[src/rtl/calc_pkg.sv]
// Shared definitions for the keypad scanner, key filter and calculator core.
// Holds the debounce FSM encoding, key-code constants and the counter helper.
package calc_pkg;

  typedef enum logic [1:0] {
    ST_IDLE         = 2'd0,
    ST_PRESS_WAIT   = 2'd1,
    ST_HELD         = 2'd2,
    ST_RELEASE_WAIT = 2'd3
  } kf_state_e;

  localparam int unsigned CNT_W = 24;

  localparam logic [3:0] KEY_0   = 4'h0;
  localparam logic [3:0] KEY_1   = 4'h1;
  localparam logic [3:0] KEY_2   = 4'h2;
  localparam logic [3:0] KEY_3   = 4'h3;
  localparam logic [3:0] KEY_4   = 4'h4;
  localparam logic [3:0] KEY_5   = 4'h5;
  localparam logic [3:0] KEY_6   = 4'h6;
  localparam logic [3:0] KEY_7   = 4'h7;
  localparam logic [3:0] KEY_8   = 4'h8;
  localparam logic [3:0] KEY_9   = 4'h9;
  localparam logic [3:0] KEY_ADD = 4'hA;
  localparam logic [3:0] KEY_SUB = 4'hB;
  localparam logic [3:0] KEY_MUL = 4'hC;
  localparam logic [3:0] KEY_DIV = 4'hD;
  localparam logic [3:0] KEY_EQ  = 4'hE;
  localparam logic [3:0] KEY_CLR = 4'hF;

  // Saturating increment: the debounce counter must never wrap back to zero.
  function automatic logic [CNT_W-1:0] sat_inc(input logic [CNT_W-1:0] v);
    logic [CNT_W-1:0] r;
    if (v == {CNT_W{1'b1}}) begin
      r = v;
    end else begin
      r = v + 24'd1;
    end
    return r;
  endfunction

endpackage

[src/rtl/sync_2ff.sv]
// Two-flop synchronizer for asynchronous inputs, with a per-bit reset value
// so idle lines come out of reset in their inactive state.
module sync_2ff #(
  parameter int unsigned  W       = 1,
  parameter logic [W-1:0] RST_VAL = '0
) (
  input  logic         Clk,
  input  logic         Rst,
  input  logic [W-1:0] i_d,
  output logic [W-1:0] o_q
);

  logic [W-1:0] r_meta;

  // Two-stage capture of the raw inputs.
  always_ff @(posedge Clk or posedge Rst) begin
    if (Rst) begin
      r_meta <= RST_VAL;
      o_q    <= RST_VAL;
    end else begin
      r_meta <= i_d;
      o_q    <= r_meta;
    end
  end

endmodule

[src/rtl/key_filter.sv]
// Keypad debouncer: accepts a press or release only after DEB_CYCLES stable
// synchronized cycles, then emits one key_valid pulse per accepted press.
module key_filter
  import calc_pkg::*;
#(
  parameter int unsigned DEB_CYCLES = 1000000
) (
  input  logic       Clk,
  input  logic       Rst,
  input  logic       key_in,
  input  logic [3:0] key_code,
  output logic       key_valid,
  output logic [3:0] key_value,
  output logic       key_held
);

  localparam logic [CNT_W-1:0] LP_LAST = CNT_W'(DEB_CYCLES - 1);

  logic [4:0]       w_sync;
  logic             w_key_in;
  logic [3:0]       w_code;

  kf_state_e        r_state;
  kf_state_e        w_state_nxt;
  logic [CNT_W-1:0] r_cnt;
  logic [CNT_W-1:0] w_cnt_nxt;
  logic [3:0]       r_cand;
  logic [3:0]       w_cand_nxt;
  logic             w_valid_nxt;
  logic [3:0]       w_value_nxt;
  logic             w_held_nxt;

  sync_2ff #(
    .W       (5),
    .RST_VAL (5'b1_0000)
  ) u_sync (
    .Clk (Clk),
    .Rst (Rst),
    .i_d ({key_in, key_code}),
    .o_q (w_sync)
  );

  assign w_key_in = w_sync[4];
  assign w_code   = w_sync[3:0];

  // Next-state, counter, candidate and output decode.
  always_comb begin
    w_state_nxt = r_state;
    w_cnt_nxt   = r_cnt;
    w_cand_nxt  = r_cand;
    w_valid_nxt = 1'b0;
    w_value_nxt = key_value;
    case (r_state)
      ST_IDLE: begin
        if (!w_key_in) begin
          w_state_nxt = ST_PRESS_WAIT;
          w_cnt_nxt   = 24'd0;
          w_cand_nxt  = w_code;
        end else begin
          w_state_nxt = ST_IDLE;
        end
      end
      ST_PRESS_WAIT: begin
        if (w_key_in) begin
          w_state_nxt = ST_IDLE;
          w_cnt_nxt   = 24'd0;
        end else if (w_code != r_cand) begin
          w_cand_nxt = w_code;
          w_cnt_nxt  = 24'd0;
        end else if (r_cnt >= LP_LAST) begin
          w_state_nxt = ST_HELD;
          w_cnt_nxt   = 24'd0;
          w_value_nxt = r_cand;
          w_valid_nxt = 1'b1;
        end else begin
          w_cnt_nxt = sat_inc(r_cnt);
        end
      end
      ST_HELD: begin
        // Code changes while still held are deliberately ignored.
        if (w_key_in) begin
          w_state_nxt = ST_RELEASE_WAIT;
          w_cnt_nxt   = 24'd0;
        end else begin
          w_state_nxt = ST_HELD;
        end
      end
      ST_RELEASE_WAIT: begin
        if (!w_key_in) begin
          w_state_nxt = ST_HELD;
          w_cnt_nxt   = 24'd0;
        end else if (r_cnt >= LP_LAST) begin
          w_state_nxt = ST_IDLE;
          w_cnt_nxt   = 24'd0;
        end else begin
          w_cnt_nxt = sat_inc(r_cnt);
        end
      end
      default: begin
        w_state_nxt = ST_IDLE;
        w_cnt_nxt   = 24'd0;
      end
    endcase
    w_held_nxt = (w_state_nxt == ST_HELD) || (w_state_nxt == ST_RELEASE_WAIT);
  end

  // State and registered outputs.
  always_ff @(posedge Clk or posedge Rst) begin
    if (Rst) begin
      r_state   <= ST_IDLE;
      r_cnt     <= 24'd0;
      r_cand    <= 4'h0;
      key_valid <= 1'b0;
      key_value <= 4'h0;
      key_held  <= 1'b0;
    end else begin
      r_state   <= w_state_nxt;
      r_cnt     <= w_cnt_nxt;
      r_cand    <= w_cand_nxt;
      key_valid <= w_valid_nxt;
      key_value <= w_value_nxt;
      key_held  <= w_held_nxt;
    end
  end

endmodule
[config.mk]
export PLATFORM = asap7
export DESIGN_NAME = key_filter
export DESIGN_NICKNAME = d
export VERILOG_FILES = /design/src/rtl/calc_pkg.sv /design/src/rtl/sync_2ff.sv /design/src/rtl/key_filter.sv
export SDC_FILE = /design/constraint.sdc
export NUM_CORES = 1
export LEC_CHECK = 0
export BUFFER_PORTS_ARGS = -buffer_cell BUFx2_ASAP7_75t_R
export CAP_MARGIN = 20
export CORE_ASPECT_RATIO = 0.8
export CORE_UTILIZATION = 45
export CORNER = BC
export DETAILED_ROUTE_END_ITERATION = 8
export PLACE_DENSITY_LB_ADDON = 0.08
export SLEW_MARGIN = 20
export SYNTH_ARGS = -nofsm -noshare
export SYNTH_HDL_FRONTEND = slang
export SYNTH_SLANG_ARGS = --single-unit
[constraint.sdc]
# times in ps, capacitances in fF
create_clock -name Clk -period 330 [get_ports Clk]
set_clock_uncertainty 5 [all_clocks]
set_input_delay 49.5 -clock Clk [delete_from_list [all_inputs] [get_ports Clk]]
set_output_delay 49.5 -clock Clk [all_outputs]
set_load 1 [all_outputs]
==> out/results.md <==
- **clock transition time at the flip-flop clock pins of the worst setup and hold paths** 28 ps
- **Die W** 11.0 um
- **RD Place Congestion** 0.528
- **classification of the worst-slack hold path** input port to flop
- **total non-filler cell area in the finished layout** 34.1 um^2
- **worst-margin pin slew** 147 ps
- **critical path type** flop to flop
- **number of top-level pins** 13
- **Layout Nets** 255
- **maximum number of pins on one net before global-route repair** 25
- **startpoint class of the critical path** flop
- **number of placement rows** 26
- **count of antenna-violating nets left after detailed routing** 0
- **status** finished clean
- **Syn Inst Count** 188
- **vias per inst** 5.94
- **area of placed instances** 33.1 um^2
- **area of the multi-input gates** 12.1 um^2
- **synthesized flop and latch total** 41
- **area of the placeable core** 62.9 um^2
- **min setup slack post-route** 54.7 ps
- **Post-Syn Area per Cell** 0.156 um^2
- **area share of the largest cell type after synthesis** 0.529
- **count of buffers from port buffering** 12
- **IR drop worst, VDD** 1.93 mV
- **total negative slack** 0 ps
- **number of global-route vias before repair** 1539
- **number of gates given a new drive strength after cts** 0
- **Slowest Stage Delay on Critical Path** 61 ps
- **Filler Cell Count** 364
- **area enclosed by the die boundary** 102 um^2
- **category of cells accounting for the largest share of critical-path delay** simple AND/OR/NAND/NOR gates
- **Final Slew Violations** 0
- **Clk Latency, worst-skew pair** 40 ps
- **global-route wire length before repair** 707 um
- **total inserted antenna cells** 0
- **total setup violations reported at the end of the flow** 0
- **H-tree levels** 2
- **height of the die** 9.23 um
- **drc violations** 0
- **sequential element share of the synthesized area** 0.529
- **area used by sequential logic in the layout** 15.5 um^2
- **Buf/Inv on CP** 0
- **number of warning messages in the yosys log** 1
- **remaining global-route overflow** 0
- **average wire per cell in the routed design** 1.44 um
- **cell with the largest stage delay on the worst path** DFFASRHQNx1_ASAP7_75t_R
- **fraction of layout instances using a drive strength above 1** 0.261
- **CTS root buf** BUFx2_ASAP7_75t_R
- **maximum fanout along the worst path** 12
- **First DRT Iteration DRCs** 48
- **RSZ-0062 raised after global routing** false
- **area leader, netlist** DFFASRHQNx1_ASAP7_75t_R
- **Area contributors post-synth** DFFASRHQNx1_ASAP7_75t_R 53%, XOR2x2_ASAP7_75t_R 4.9%, AO21x1_ASAP7_75t_R 4.2%
- **clock sink total** 41
- **period utilisation layout** 0.834
- **crit end category** flop
- **Post-CTS Setup Inserts** 0
- **CTS tree** built
- **Final Hold Fails** 0
- **total wire length after detailed routing** 432 um
- **count of distinct cell types in the synthesized netlist** 28
- **effective utilization at floorplan** 0.467
- **fin crit period** 275 ps
- **Detailed Routing Iterations Pass 1** 4
- **mapped cell area** 29.4 um^2
- **final core occ** 0.542
- **required time of the worst setup path** 363 ps
- **maxcap violations** 0
- **maximum clock frequency** 3630 MHz
- **DP Wirelength** 315 um
- **Area Growth Syn to Fin** 16.2%
- **Slew HR** 0.541
- **overall via count from detail_route** 1787
- **cell chain of the critical path** OR4x1, OA211x2, OR4x2, OA211x2, OR2x2, AND2x4
- **CTS Buf Count** 5
- **Total GRT Usage** 0.0538
- **cell leakage power** 15.4 nW
- **cell with the most instances on the worst path** OA211x2_ASAP7_75t_R
- **power density cells** 7410 nW/um^2
- **arrival time at the worst endpoint** 308 ps
- **maximum buffer depth of the clock tree** 2
- **worst slack, placed** 61.2 ps
[synth_stat cells]
library cell             number
AND2x2_ASAP7_75t_R            7
AND2x4_ASAP7_75t_R            6
AND3x1_ASAP7_75t_R           11
AND3x2_ASAP7_75t_R            2
AND4x1_ASAP7_75t_R            2
AO211x2_ASAP7_75t_R           1
AO21x1_ASAP7_75t_R           14
AO221x1_ASAP7_75t_R           1
AO32x1_ASAP7_75t_R            2
AOI211x1_ASAP7_75t_R          1
AOI21x1_ASAP7_75t_R           7
BUFx2_ASAP7_75t_R             3
BUFx6f_ASAP7_75t_R            2
DFFASRHQNx1_ASAP7_75t_R      41
INVx1_ASAP7_75t_R            27
NAND2x1_ASAP7_75t_R           8
NOR2x1_ASAP7_75t_R            8
OA211x2_ASAP7_75t_R           2
OA21x2_ASAP7_75t_R            2
OAI21x1_ASAP7_75t_R           3
OR2x2_ASAP7_75t_R             7
OR3x1_ASAP7_75t_R             9
OR4x1_ASAP7_75t_R             8
OR4x2_ASAP7_75t_R             1
OR5x1_ASAP7_75t_R             1
TIEHIx1_ASAP7_75t_R           1
XNOR2x2_ASAP7_75t_R           2
XOR2x2_ASAP7_75t_R            9
[final cells by class]
class | count | share of cell area
inverters | 27 | 0.0346
clock buffers | 7 | 0.0179
flip-flops and latches | 41 | 0.455
multi-input cells | 114 | 0.354
tie cells | 41 | 0.0525
well taps | 52 | 0.0444
clock inverters | 1 | 0.00214
repair buffers | 18 | 0.0389
[per-stage QoR]
| step | cells | power (mW) | hold slack, ps |
|---|---|---|---|
| 2_1_floorplan | 228 | 0.154 | 25.8 |
| 3_3_place_gp | 288 | 0.157 | 25.9 |
| 3_5_place_dp | 288 | 0.157 | 26.3 |
| 4_1_cts | 296 | 0.253 | 0.571 |
| 5_1_grt | 301 | 0.262 | 11.1 |
| 6_report | 301 | 0.253 | 13.1 |
[cell usage in the layout (no fill, tap or decap)]
master / n
OR4x1_ASAP7_75t_R: 8
AOI21x1_ASAP7_75t_R: 7
BUFx8_ASAP7_75t_R: 1
AND2x2_ASAP7_75t_R: 7
AND2x4_ASAP7_75t_R: 6
AOI211x1_ASAP7_75t_R: 1
OR3x1_ASAP7_75t_R: 9
XNOR2x2_ASAP7_75t_R: 2
BUFx3_ASAP7_75t_R: 1
AO211x2_ASAP7_75t_R: 1
AO32x1_ASAP7_75t_R: 2
OR5x1_ASAP7_75t_R: 1
AND3x2_ASAP7_75t_R: 2
OAI21x1_ASAP7_75t_R: 3
OA211x2_ASAP7_75t_R: 2
BUFx2_ASAP7_75t_R: 23
OR4x2_ASAP7_75t_R: 1
AND4x1_ASAP7_75t_R: 2
DFFASRHQNx1_ASAP7_75t_R: 41
NOR2x1_ASAP7_75t_R: 8
NAND2x1_ASAP7_75t_R: 8
AO21x1_ASAP7_75t_R: 14
OA21x2_ASAP7_75t_R: 2
AND3x1_ASAP7_75t_R: 11
XOR2x2_ASAP7_75t_R: 9
TIEHIx1_ASAP7_75t_R: 41
OR2x2_ASAP7_75t_R: 7
INVx3_ASAP7_75t_R: 1
INVx1_ASAP7_75t_R: 27
AO221x1_ASAP7_75t_R: 1
[registers in the layout (all words and copies together) (netlist names)]
| register | count |
|---|---|
| r_state | 1 |
| key_valid | 1 |
| key_value | 4 |
| r_cand | 4 |
| u_sync.o_q | 5 |
| key_held | 1 |
| r_cnt | 20 |
| u_sync.r_meta | 5 |
[per-layer routing]
metal,GRT usage,vias up,wire [um]
M1,-,699,-
M2,0.145,1000,197
M3,0.0879,81,188
M4,0.0197,7,41
M5,0.0139,0,5
M6,0,0,0
M7,0,-,0
[where the power goes]
| part | switching [mW] | total [mW] | leakage [nW] | internal [mW] |
|---|---|---|---|---|
| registers | 0.00493 | 0.128 | 4.38 | 0.123 |
| clock network | 0.0590 | 0.0986 | 0.462 | 0.0396 |
| logic | 0.0160 | 0.0264 | 10.5 | 0.0104 |
[worst register-to-register path: stages (launching register included)]
cell and delay (ps):
DFFASRHQNx1_ASAP7_75t_R 61, OR4x1_ASAP7_75t_R 40, OA211x2_ASAP7_75t_R 27, OR4x2_ASAP7_75t_R 37
OA211x2_ASAP7_75t_R 43, OR2x2_ASAP7_75t_R 36, AND2x4_ASAP7_75t_R 27
[kinds of logic (layout without fill, tap and decap cells)]
| family | Yosys count | count (layout) | share of synthesized area |
|---|---|---|---|
| flops | 41 | 41 | 0.529 |
| simple gates | 70 | 70 | 0.228 |
| other cells | 1 | 41 | 0.00149 |
| xor+xnor | 11 | 11 | 0.0601 |
| buf+inv | 32 | 53 | 0.0576 |
| compound gates | 33 | 33 | 0.123 |
[path summary, 6_finish.rpt]
check                                         to  cells past startpoint        startpoint  slack (ps)
max in group asynchronous              r_cnt[17]                      3               Rst         210
worst min register to register     u_sync.o_q[0]                      1  u_sync.r_meta[0]          26
min in group asynchronous       u_sync.r_meta[0]                      2               Rst          36
worst min-delay path            u_sync.r_meta[0]                      2       key_code[0]          13
worst max-delay path                    r_cnt[4]                      6          r_cnt[0]          55
worst max register to register          r_cnt[4]                      6          r_cnt[0]          55
[what timing repair did]
item | in CTS | in global routing
endpoints found under the setup margin | 0 | 0
hold endpoints to repair | 0 | 5
hold buffers | 0 | 5
(Power assumes the default switching activity.)
